## src/rtl/octacq_dac_pkg.sv

```systemverilog
// Shared constants and types for the DAC output stage.
package octacq_dac_pkg;

  localparam logic [13:0] MIDSCALE   = 14'h2000;
  localparam logic [8:0]  UNITY_GAIN = 9'd256;

  typedef enum logic [1:0] {
    StIdle     = 2'd0,
    StRampUp   = 2'd1,
    StRun      = 2'd2,
    StRampDown = 2'd3
  } ramp_state_e;

endpackage

```

## src/rtl/gain_ramp_ctrl.sv

```systemverilog
// Soft-start gain sequencer: ramps gain 0 <-> unity one LSB every RAMP_DIV cycles.
module gain_ramp_ctrl
  import octacq_dac_pkg::*;
#(
  parameter int unsigned GAIN_W   = 9,
  parameter int unsigned RAMP_DIV = 50
) (
  input  logic              clk50MHz,
  input  logic              rstn,
  input  logic              enable,
  output logic [GAIN_W-1:0] gain,
  output logic              ramp_busy,
  output logic              at_full
);

  localparam int unsigned DIV_W = (RAMP_DIV > 1) ? $clog2(RAMP_DIV) : 1;
  localparam logic [DIV_W-1:0]  DIV_LAST = DIV_W'(RAMP_DIV - 1);
  localparam logic [GAIN_W-1:0] UNITY    = GAIN_W'(1) << (GAIN_W - 1);
  localparam logic [GAIN_W-1:0] ONE      = GAIN_W'(1);

  ramp_state_e       state_q, state_d;
  logic [DIV_W-1:0]  div_q, div_d;
  logic [GAIN_W-1:0] gain_q, gain_d;
  logic              busy_q, busy_d;
  logic              full_q, full_d;

  always_ff @(posedge clk50MHz or negedge rstn) begin
    if (!rstn) begin
      state_q <= StIdle;
      div_q   <= '0;
      gain_q  <= '0;
      busy_q  <= 1'b0;
      full_q  <= 1'b0;
    end else begin
      state_q <= state_d;
      div_q   <= div_d;
      gain_q  <= gain_d;
      busy_q  <= busy_d;
      full_q  <= full_d;
    end
  end

  // Divider clears on every state change so each first step takes a full period.
  always_comb begin
    state_d = state_q;
    div_d   = div_q;
    gain_d  = gain_q;
    case (state_q)
      StIdle: begin
        gain_d = '0;
        div_d  = '0;
        if (enable) state_d = StRampUp;
      end
      StRampUp: begin
        if (!enable) begin
          state_d = StRampDown;
          div_d   = '0;
        end else if (div_q == DIV_LAST) begin
          div_d  = '0;
          gain_d = gain_q + ONE;
          if (gain_q == UNITY - ONE) state_d = StRun;
        end else begin
          div_d = div_q + 1'b1;
        end
      end
      StRun: begin
        gain_d = UNITY;
        div_d  = '0;
        if (!enable) state_d = StRampDown;
      end
      StRampDown: begin
        if (enable) begin
          state_d = StRampUp;
          div_d   = '0;
        end else if (gain_q == '0) begin
          state_d = StIdle;
          div_d   = '0;
        end else if (div_q == DIV_LAST) begin
          div_d  = '0;
          gain_d = gain_q - ONE;
          if (gain_q == ONE) state_d = StIdle;
        end else begin
          div_d = div_q + 1'b1;
        end
      end
      default: begin
        state_d = StIdle;
        div_d   = '0;
        gain_d  = '0;
      end
    endcase
  end

  // Status flags are registered from the next state so they change with it.
  always_comb begin
    busy_d = (state_d == StRampUp) || (state_d == StRampDown);
    full_d = (state_d == StRun);
  end

  assign gain      = gain_q;
  assign ramp_busy = busy_q;
  assign at_full   = full_q;

endmodule

```

## src/rtl/dac_softstart_gate.sv

```systemverilog
// DAC output stage: scales offset-binary samples by a soft-start gain, 2-cycle registered path.
module dac_softstart_gate
  import octacq_dac_pkg::*;
#(
  parameter int unsigned DATA_W   = 14,
  parameter int unsigned GAIN_W   = 9,
  parameter int unsigned RAMP_DIV = 50
) (
  input  logic              clk50MHz,
  input  logic              rstn,
  input  logic [DATA_W-1:0] sine_in,
  input  logic              sine_valid,
  input  logic              enable,
  output logic [DATA_W-1:0] dac_data,
  output logic              dac_valid,
  output logic              ramp_busy,
  output logic              at_full
);

  localparam int unsigned       PROD_W = DATA_W + GAIN_W + 1;
  localparam logic [DATA_W-1:0] MID    = {1'b1, {(DATA_W - 1){1'b0}}};

  logic [GAIN_W-1:0]        gain;
  logic signed [DATA_W-1:0] s1_sample;
  logic signed [GAIN_W:0]   s1_gain;
  logic signed [PROD_W-1:0] prod_q;
  logic                     vld1_q;
  logic [DATA_W-1:0]        q_w;
  logic [DATA_W-1:0]        dac_q;
  logic                     dac_vld_q;

  gain_ramp_ctrl #(
    .GAIN_W   (GAIN_W),
    .RAMP_DIV (RAMP_DIV)
  ) u_ramp (
    .clk50MHz  (clk50MHz),
    .rstn      (rstn),
    .enable    (enable),
    .gain      (gain),
    .ramp_busy (ramp_busy),
    .at_full   (at_full)
  );

  // Offset binary to two's complement is an MSB flip.
  always_comb begin
    s1_sample = $signed({~sine_in[DATA_W-1], sine_in[DATA_W-2:0]});
    s1_gain   = $signed({1'b0, gain});
    q_w       = DATA_W'(prod_q >>> (GAIN_W - 1));
  end

  always_ff @(posedge clk50MHz or negedge rstn) begin
    if (!rstn) begin
      prod_q    <= '0;
      vld1_q    <= 1'b0;
      dac_q     <= MID;
      dac_vld_q <= 1'b0;
    end else begin
      prod_q    <= PROD_W'(s1_sample) * PROD_W'(s1_gain);
      vld1_q    <= sine_valid;
      dac_vld_q <= vld1_q;
      if (vld1_q) dac_q <= {~q_w[DATA_W-1], q_w[DATA_W-2:0]};
    end
  end

  assign dac_data  = dac_q;
  assign dac_valid = dac_vld_q;

endmodule

```

## config.mk

```make
export PLATFORM = asap7
export DESIGN_NAME = dac_softstart_gate
export DESIGN_NICKNAME = d
export VERILOG_FILES = /design/src/rtl/octacq_dac_pkg.sv /design/src/rtl/gain_ramp_ctrl.sv /design/src/rtl/dac_softstart_gate.sv
export SDC_FILE = /design/constraint.sdc
export NUM_CORES = 1
export LEC_CHECK = 0
export BUFFER_PORTS_ARGS = -buffer_cell BUFx2_ASAP7_75t_R
export CORE_MARGIN = 1
export CORE_UTILIZATION = 47
export CORNER = BC
export DETAILED_ROUTE_END_ITERATION = 16
export GPL_ROUTABILITY_DRIVEN = 0
export PLACE_DENSITY = 0.63
export SYNTH_ARGS = -nofsm -noshare
export SYNTH_HDL_FRONTEND = slang
export SYNTH_SLANG_ARGS = --single-unit
export TNS_END_PERCENT = 20
```

## constraint.sdc

```tcl
# times in ps, capacitances in fF
create_clock -name clk50MHz -period 1180 [get_ports clk50MHz]
set_clock_uncertainty 15 [all_clocks]
set_input_delay 236 -clock clk50MHz [delete_from_list [all_inputs] [get_ports clk50MHz]]
set_output_delay 236 -clock clk50MHz [all_outputs]
set_load 5 [all_outputs]
```

==> impl_metrics.toml, run 1 <==
[synth]
yosys.area.top_type_share_pct = 19.1
synth-seq-cells = 48
ys_top_cells_by_area = "DFFASRHQNx1, FAx1, AND2x2, XNOR2x2, INVx1"
ys.warnings.count = 1
async_reset_ff_share_pct = 100
synthDistinctLibCells = 38
synth_top_cell_by_area = "DFFASRHQNx1"
syn_avg_cell_area_sq_um = 0.120
syn-cell-area_sq_um = 95.4
ys_seq_area_share_pct = 19.1
syn_inst = 794
ys.flop_type = "DFFASRHQNx1"

[critical_path]
critPathArrivalTime_ps = 708
endpoint_kind = "flop"
crit_type = "input port to flop"
worst_ep_required_time_ps = 1196
cp_max_fo = 15
startpoint_type = "input port"

[cells_and_area]
fill_cells = 1098
layout_common_cells = "INVx1, AND2x2, FAx1"
layout-drive-gt1-share_pct = 38.6
final_area_sq_um = 101
multi_input_area_sq_um = 66.5
nNetsFinal = 948
final_util_pct = 50.4
mostFrequentLayoutCell = "INVx1"
syn_to_final_growth_pct = 5.41
diodes = 0
regArea_sq_um = 18.2

[routing]
via_count = 6079
m3WireLength_um = 846
drc_errors = 0
wl_m4_um = 109
drtAntennaViolNets = 0
dr.pass1.iters = 3
dr.first_iter.drc_count = 147
wl_m2_um = 699
wirelength_um = 1690
wire_per_inst_um = 1.78
via_per_inst = 6.41

[flow_run]
cap_violations = 0

[global_route]
grt_start_max_net_pins = 49
grt_pass1_vias = 5873
globalRoute.totalOverflow = 0
grt_pass1_wl_um = 2830
grt_use_total_pct = 8.13

[die]
std_cell_rows = 52
fp.coreArea_sq_um = 199
ios = 35
initial_utilization_pct = 47.8
die_w_um = 16.2
die_height_um = 16.2
die_area_sq_um = 264

[cts]
cts_tree = "done"
clockBufferDepth = 2
hold_buffers = 0
clock_latency_ps = 44
ctsHtreeMaxLevel = 2
cts_resized = 0
root_buffer = "BUFx4"
cts_setup_buffers = 0
clock_sinks = 48
path_clk_slew_ps = 20
numCtsBuffers = 5

[timing]
slew_headroom_pct = 47.5
setup_viol = 0
hold_violations = 0
fin_crit_sh_pct = 58.6
worstMarginPinSlew_ps = 168
min_period_ps = 691
holdWs_ps = 24.3
rsz0062_at_grt = "false"
tns_ps = 0
fin_ws_ps = 489
maxSlewViolCount = 0
fmax_mhz = 1450

[pwr]
powerDensity_nw_per_um2 = 2280
power.leakage_nw = 68.8
ir_worst_vdd_uv = 547

[placed_design]
post-place-ws_ps = 441
placed_area_sq_um = 99.9
io_buffers = 34
dp_hpwl_um = 1340

[worst_hold_path]
hold_class = "flop to flop"

[status]
outcome = "finished clean"
==> synth_stat cells (2+ instances only) <==
| library cell | instances |
|---|---|
| INVx1 | 173 |
| BUFx3 | 2 |
| BUFx6f | 3 |
| OR4x1 | 3 |
| NAND2x1 | 38 |
| FAx1 | 86 |
| AND3x1 | 30 |
| OAI21x1 | 3 |
| AO31x2 | 2 |
| AND4x1 | 6 |
| XOR2x2 | 21 |
| OR2x2 | 21 |
| OA211x2 | 11 |
| AND2x2 | 112 |
| AO21x1 | 25 |
| MAJx2 | 28 |
| OR3x1 | 13 |
| BUFx2 | 32 |
| XNOR2x1 | 6 |
| DFFASRHQNx1 | 48 |
| AND5x1 | 2 |
| OA31x2 | 3 |
| XNOR2x2 | 52 |
| AO21x2 | 2 |
| AOI21x1 | 6 |
| AO32x1 | 4 |
| OA21x2 | 30 |
| AO221x1 | 4 |
| NOR2x1 | 19 |
==> flip-flops by register name (all words and copies together) (netlist names) <==
register,flops
dac_data,14
dac_valid,1
prod_q,14
u_ramp.at_full,1
u_ramp.div_q,6
u_ramp.gain,9
u_ramp.ramp_busy,1
u_ramp.state_q,1
vld1_q,1
==> through the flow <==
step           std cells  total power [W]
6_report             948         0.000229
5_1_grt              948         0.000239
4_1_cts              948         0.000231
3_5_place_dp         941         0.000200
3_3_place_gp         941         0.000200
2_1_floorplan        841         0.000186
==> cells by family after synthesis <==
family	count (synthesis)	synth area share, %
buffers and inverters	211	11.1
AND/OR/NAND/NOR	248	23.1
adder cells (fa/ha/maj)	114	22.3
XOR/XNOR	80	13.6
other	1	0.0459
AO/OA/AOI/OAI	92	10.8
flip-flops	48	19.1
==> worst max-delay path: stages <==
cell and delay (ps):
BUFx2 28, NOR2x1 23, INVx1 16, FAx1 43, FAx1 35, INVx1 15, FAx1 32, INVx1 13
FAx1 30, INVx1 13, FAx1 59, XOR2x2 40, AND4x1 28, INVx1 11, OA21x2 19, MAJx2 20
MAJx2 20, OA21x2 14, XNOR2x1 8
==> routing by layer <==
metal / share of wire, % / GRT usage, %
M2: 41 / 20.3
M3: 50 / 16.4
M4: 6.5 / 1.20
M5: 1.8 / 1.55
M6: 0 / 0
M7: 0 / 0
==> power by group <==
part	internal, W	total, W	switching, W
registers	0.0000601	0.0000702	0.0000100
logic	0.0000585	0.000128	0.0000697
clock network	0.0000112	0.0000309	0.0000197
==> path summary, 6_finish.rpt <==
kind | start | cells after the start | slack [ps] | to
setup / recovery | sine_in[13] | 19 | 489 | prod_q[18]
max in group asynchronous | rstn | 1 | 889 | dac_data[13]
min in group asynchronous | rstn | 1 | 205 | u_ramp.div_q[3]
hold reg to reg | prod_q[21] | 1 | 24 | dac_data[13]
hold / removal | prod_q[21] | 1 | 24 | dac_data[13]
setup reg to reg | u_ramp.gain[7] | 19 | 560 | prod_q[18]
==> cell type report <==
type	count	area share [%]
repair buffers	34	2.47
clock buffers	5	0.508
inverters	173	7.53
tie cells	48	2.09
well taps	104	3.02
flip-flops and latches	48	18.1
multi-input cells	534	66.2
clock inverters	2	0.145
No activity file was read; power rests on OpenSTA's default activity.
==> run 2: changes to the inputs <==
Settings changed: ABC_AREA from default to 1.
Clock period 1180 ps to 670 ps, I/O delays scaled along.
==> impl_metrics.toml, run 2 <==
[placed_design]
io_buffers = 34
dp_hpwl_um = 1540

[die]
std_cell_rows = 53
initial_utilization_pct = 48.0
die_height_um = 16.6
die_w_um = 16.6
ios = 35
fp.coreArea_sq_um = 208
die_area_sq_um = 274

[critical_path]
worst_ep_required_time_ps = 686
startpoint_type = "input port"
cp_max_fo = 10
crit_type = "input port to flop"
endpoint_kind = "flop"
critPathArrivalTime_ps = 579

[synth]
synth_commonest_cells = "INVx1, NOR2x1, FAx1, XOR2x2, AO21x1"
synth_top_cell_by_area = "DFFASRHQNx1"
async_reset_ff_share_pct = 100
ys_top_cells_by_area = "DFFASRHQNx1, FAx1, NOR2x1, XOR2x2, INVx1"
ys.warnings.count = 1
synth-seq-cells = 48
synth_comb_area_leader = "simple AND/OR/NAND/NOR gates"
synth_xor_area_share_pct = 12.3
yosys.area.top_type_share_pct = 18.2
syn-cell-area_sq_um = 99.7
yosys.area_share.simple_pct = 24.9
synthDistinctLibCells = 38
syn_inst = 873
ys.flop_type = "DFFASRHQNx1"
yosysMostFrequentCell = "INVx1"
synth_fa_ha_area_share_pct = 18.3
ys_seq_area_share_pct = 18.2
syn_avg_cell_area_sq_um = 0.114
synth_compound_area_share_pct = 13.9

[cts]
path_clk_slew_ps = 24
hold_buffers = 0
cts_tree = "done"
numCtsBuffers = 5
clockBufferDepth = 2
ctsHtreeMaxLevel = 2
cts_resized = 0
root_buffer = "BUFx4"
cts_setup_buffers = 0
clock_latency_ps = 46
clock_sinks = 48

[global_route]
grt_pass1_wl_um = 3040
grt_pass1_vias = 6331
globalRoute.totalOverflow = 0
grt_use_total_pct = 8.32
grt_start_max_net_pins = 49

[timing]
setup_viol = 0
min_period_ps = 563
tns_ps = 0
worstMarginPinSlew_ps = 171
rsz0062_at_grt = "false"
fmax_mhz = 1780
hold_violations = 0
maxSlewViolCount = 0
fin_crit_sh_pct = 84.0
holdWs_ps = 27.4
slew_headroom_pct = 46.6

[routing]
wl_m2_um = 746
dr.pass1.iters = 3
m3WireLength_um = 921
dr.first_iter.drc_count = 123
via_count = 6465
wirelength_um = 1790
drtAntennaViolNets = 0
drc_errors = 0
wl_m4_um = 95
wire_per_inst_um = 1.71
via_per_inst = 6.15

[cells_and_area]
regArea_sq_um = 18.2
nNetsFinal = 1048
fill_cells = 1215
syn_to_final_growth_pct = 6.93
mostFrequentLayoutCell = "INVx1"
layout-drive-gt1-share_pct = 21.0
diodes = 0
multi_input_area_sq_um = 69.2
layout_common_cells = "INVx1, NOR2x1, FAx1"

[flow_run]
cap_violations = 0

[worst_hold_path]
hold_class = "flop to flop"

[status]
outcome = "finished clean"
-- run 2: path summary, 6_finish.rpt --
check	start	end	slack [ps]	cells past startpoint
max in group asynchronous	rstn	dac_data[13]	471	1
min reg2reg	prod_q[13]	dac_data[5]	27	2
min	prod_q[13]	dac_data[5]	27	2
max	sine_in[13]	prod_q[20]	107	19
max reg2reg	u_ramp.gain[3]	prod_q[20]	119	19
min in group asynchronous	rstn	prod_q[8]	101	1
-- run 2: final cells by class --
class	count	area share, %
clock buffers	5	0.479
inverters	227	9.57
repair buffers	41	2.90
flip-flops and latches	48	17.1
clock inverters	3	0.260
multi-input cells	573	64.9
tie cells	48	1.97
well taps	106	2.90
-- run 2: kinds of logic (layout without fill, tap and decap cells) --
family                   after synthesis  in the layout
AND/OR/NAND/NOR                      274            274
buffers and inverters                251            276
AO/OA/AOI/OAI                        132            132
adder cells (fa/ha/maj)               91             91
XOR/XNOR                              76             76
flip-flops                            48             48
other                                  1             48
-- run 2: stage by stage --
step                area [sq um]  worst slack [ps]  utilization, %  instances
floorplan                    102              97.6               -        920
global placement             106              60.2            50.9       1043
detailed placement           106              57.7            50.9       1043
CTS                          107               105            51.3       1051
global route                 107              87.1            51.3       1051
finish                       107               107            51.3       1051
-- run 2: critical path: stages --
cell and delay (ps):
BUFx2 25, INVx1 21, NAND2x1 18, FAx1 44
FAx1 38, INVx1 15, FAx1 32, INVx1 13
FAx1 30, INVx1 13, FAx1 47, XOR2x2 35
AO21x1 22, AO21x1 21, INVx1 9, OAI21x1 7
AO221x1 23, AOI21x1 12, XNOR2x1 17
-- run 2: per-layer routing --
| metal | vias to the layer above | GRT usage [%] | part of all wire, % |
|---|---|---|---|
| M6 | 0 | 0 | 0 |
| M2 | 3722 | 20.7 | 42 |
| M5 | 0 | 1.57 | 1.7 |
| M1 | 2486 | - | - |
| M3 | 231 | 17.1 | 51 |
| M7 | - | 0 | 0 |
| M4 | 26 | 0.985 | 5.3 |
Power of run 2 is not shown: default switching activity piles up to over one toggle a cycle in this logic, so the estimate is an artifact.
==> run 3: changes to the inputs <==
Settings changed: PLACE_DENSITY 0.63 to 0.65.
Clock period 670 ps to 470 ps, I/O delays scaled along.
==> impl_metrics.toml, run 3 (same netlist as run 2, synthesis figures left out) <==
[die]
fp.coreArea_sq_um = 208
std_cell_rows = 53
ios = 35
die_w_um = 16.6
die_height_um = 16.6
die_area_sq_um = 274
initial_utilization_pct = 48.0

[timing]
maxSlewViolCount = 0
setup_viol = 11
min_period_ps = 495
fin_crit_sh_pct = 105
fmax_mhz = 2020
rsz0062_at_grt = "true"
holdWs_ps = 23.4
worstMarginPinSlew_ps = 174
hold_violations = 0
fin_ws_ps = -25.4
slew_headroom_pct = 45.5

[global_route]
globalRoute.totalOverflow = 0
grt_use_total_pct = 9.02
grt_pass1_vias = 6992
grt_pass1_wl_um = 3300
use_m2_pct = 22.1
grt_start_max_net_pins = 49
m4_usage_pct = 1.15
grt_most_used_layer = "M2"
use_m3_pct = 18.8

[cts]
numCtsBuffers = 5
root_buffer = "BUFx4"
clockBufferDepth = 2
ctsHtreeMaxLevel = 2
clock_latency_ps = 46
clock_sinks = 48
path_clk_slew_ps = 23
hold_buffers = 0
cts_tree = "done"

[cells_and_area]
nNetsFinal = 1201
diodes = 0
mostFrequentLayoutCell = "INVx1"
fill_cells = 1223
final_util_pct = 58.7
layout_common_cells = "INVx1, NOR2x1, BUFx3"
syn_to_final_growth_pct = 22.4
layout-drive-gt1-share_pct = 34.1

[flow_run]
cap_violations = 0

[worst_hold_path]
hold_class = "flop to flop"

[status]
violations = "negative setup slack"
outcome = "finished, violations left"

[critical_path]
worst_ep_required_time_ps = 488
startpoint_type = "flop"
crit_type = "flop to flop"
cp_max_fo = 3
crit_chain = "BUFx6f -> BUFx3 -> NOR2x1 -> XOR2x2 -> AO32x1 -> FAx1 -> INVx1 -> FAx1 -> INVx1 -> FAx1 -> INVx1 -> FAx1 -> BUFx3 -> BUFx3 -> NOR2x1 -> AO21x1 -> AO21x1 -> INVx1 -> OAI21x1 -> AO221x1 -> AOI21x1 -> XNOR2x1"
endpoint_kind = "flop"
cp_slowest_cell = "DFFASRHQNx1"
cpPeakStageDelay_ps = 48
critPathArrivalTime_ps = 513

[routing]
drc_errors = 0
wirelength_um = 1940
via_count = 7241
drtAntennaViolNets = 0
dr.pass1.iters = 6
via_per_inst = 6.01
dr.first_iter.drc_count = 129
wire_per_inst_um = 1.61

[placed_design]
io_buffers = 34
dp_hpwl_um = 1680
==> run 3: changes by cell type in the layout (fill, tap and decap cells not counted), sizes merged <==
cell,delta
BUF,+153
==> run 3: stage by stage <==
stage / std cells / setup slack, ps / TNS, ps / instance area, sq um
global route: 1204 / -48.3 / -453 / 122
CTS: 1203 / -30.3 / -202 / 122
finish: 1204 / -25.4 / -177 / 122
detailed placement: 1182 / -79.0 / -762 / 120
global placement: 1182 / -71.5 / -706 / 120
floorplan: 920 / -50.7 / -267 / 103
==> run 3: per-layer routing <==
| layer | up-vias | wire length [um] |
|---|---|---|
| M7 | - | 0 |
| M6 | 0 | 0 |
| M4 | 27 | 127 |
| M2 | 4127 | 772 |
| M3 | 294 | 1010 |
| M1 | 2793 | - |
| M5 | 0 | 27 |
==> run 3: worst max-delay path: cells and delay by family, from the launching register on <==
kind | cells | cell delay (ps)
XOR/XNOR | 2 | 43
AO/OA/AOI/OAI | 6 | 106
buffers and inverters | 8 | 118
adder cells (fa/ha/maj) | 4 | 131
AND/OR/NAND/NOR | 2 | 17
flip-flops | 1 | 48
==> run 3: worst paths after layout <==
kind | startpoint | endpoint | slack (ps) | cells past startpoint
max reg2reg | u_ramp.gain[2] | prod_q[20] | -25 | 22
max | u_ramp.gain[2] | prod_q[20] | -25 | 22
min reg2reg | prod_q[21] | dac_data[13] | 23 | 1
min | prod_q[21] | dac_data[13] | 23 | 1
min in group asynchronous | rstn | prod_q[8] | 62 | 1
max in group asynchronous | rstn | dac_data[13] | 313 | 1
==> run 3: layout make-up <==
cell class,instances,area (sq um),share of cell area (%)
multi-input combinational,573,69.9,57.3
sequential,48,18.2,14.9
timing repair buffer,194,17.3,14.2
inverter,227,10.6,8.69
tap,106,3.09,2.53
tie,48,2.10,1.72
clock buffer,5,0.510,0.418
clock inverter,3,0.277,0.227
==> run 3: repair_timing <==
| item | 4_1_cts | 5_1_grt |
|---|---|---|
| cloned | 0 | 0 |
| gates resized for setup | 5 | 0 |
| setup buffers | 13 | 1 |
| pin swaps | 23 | 9 |
| setup endpoints to repair | 11 | 13 |
Power of run 3 is left out for the same reason.
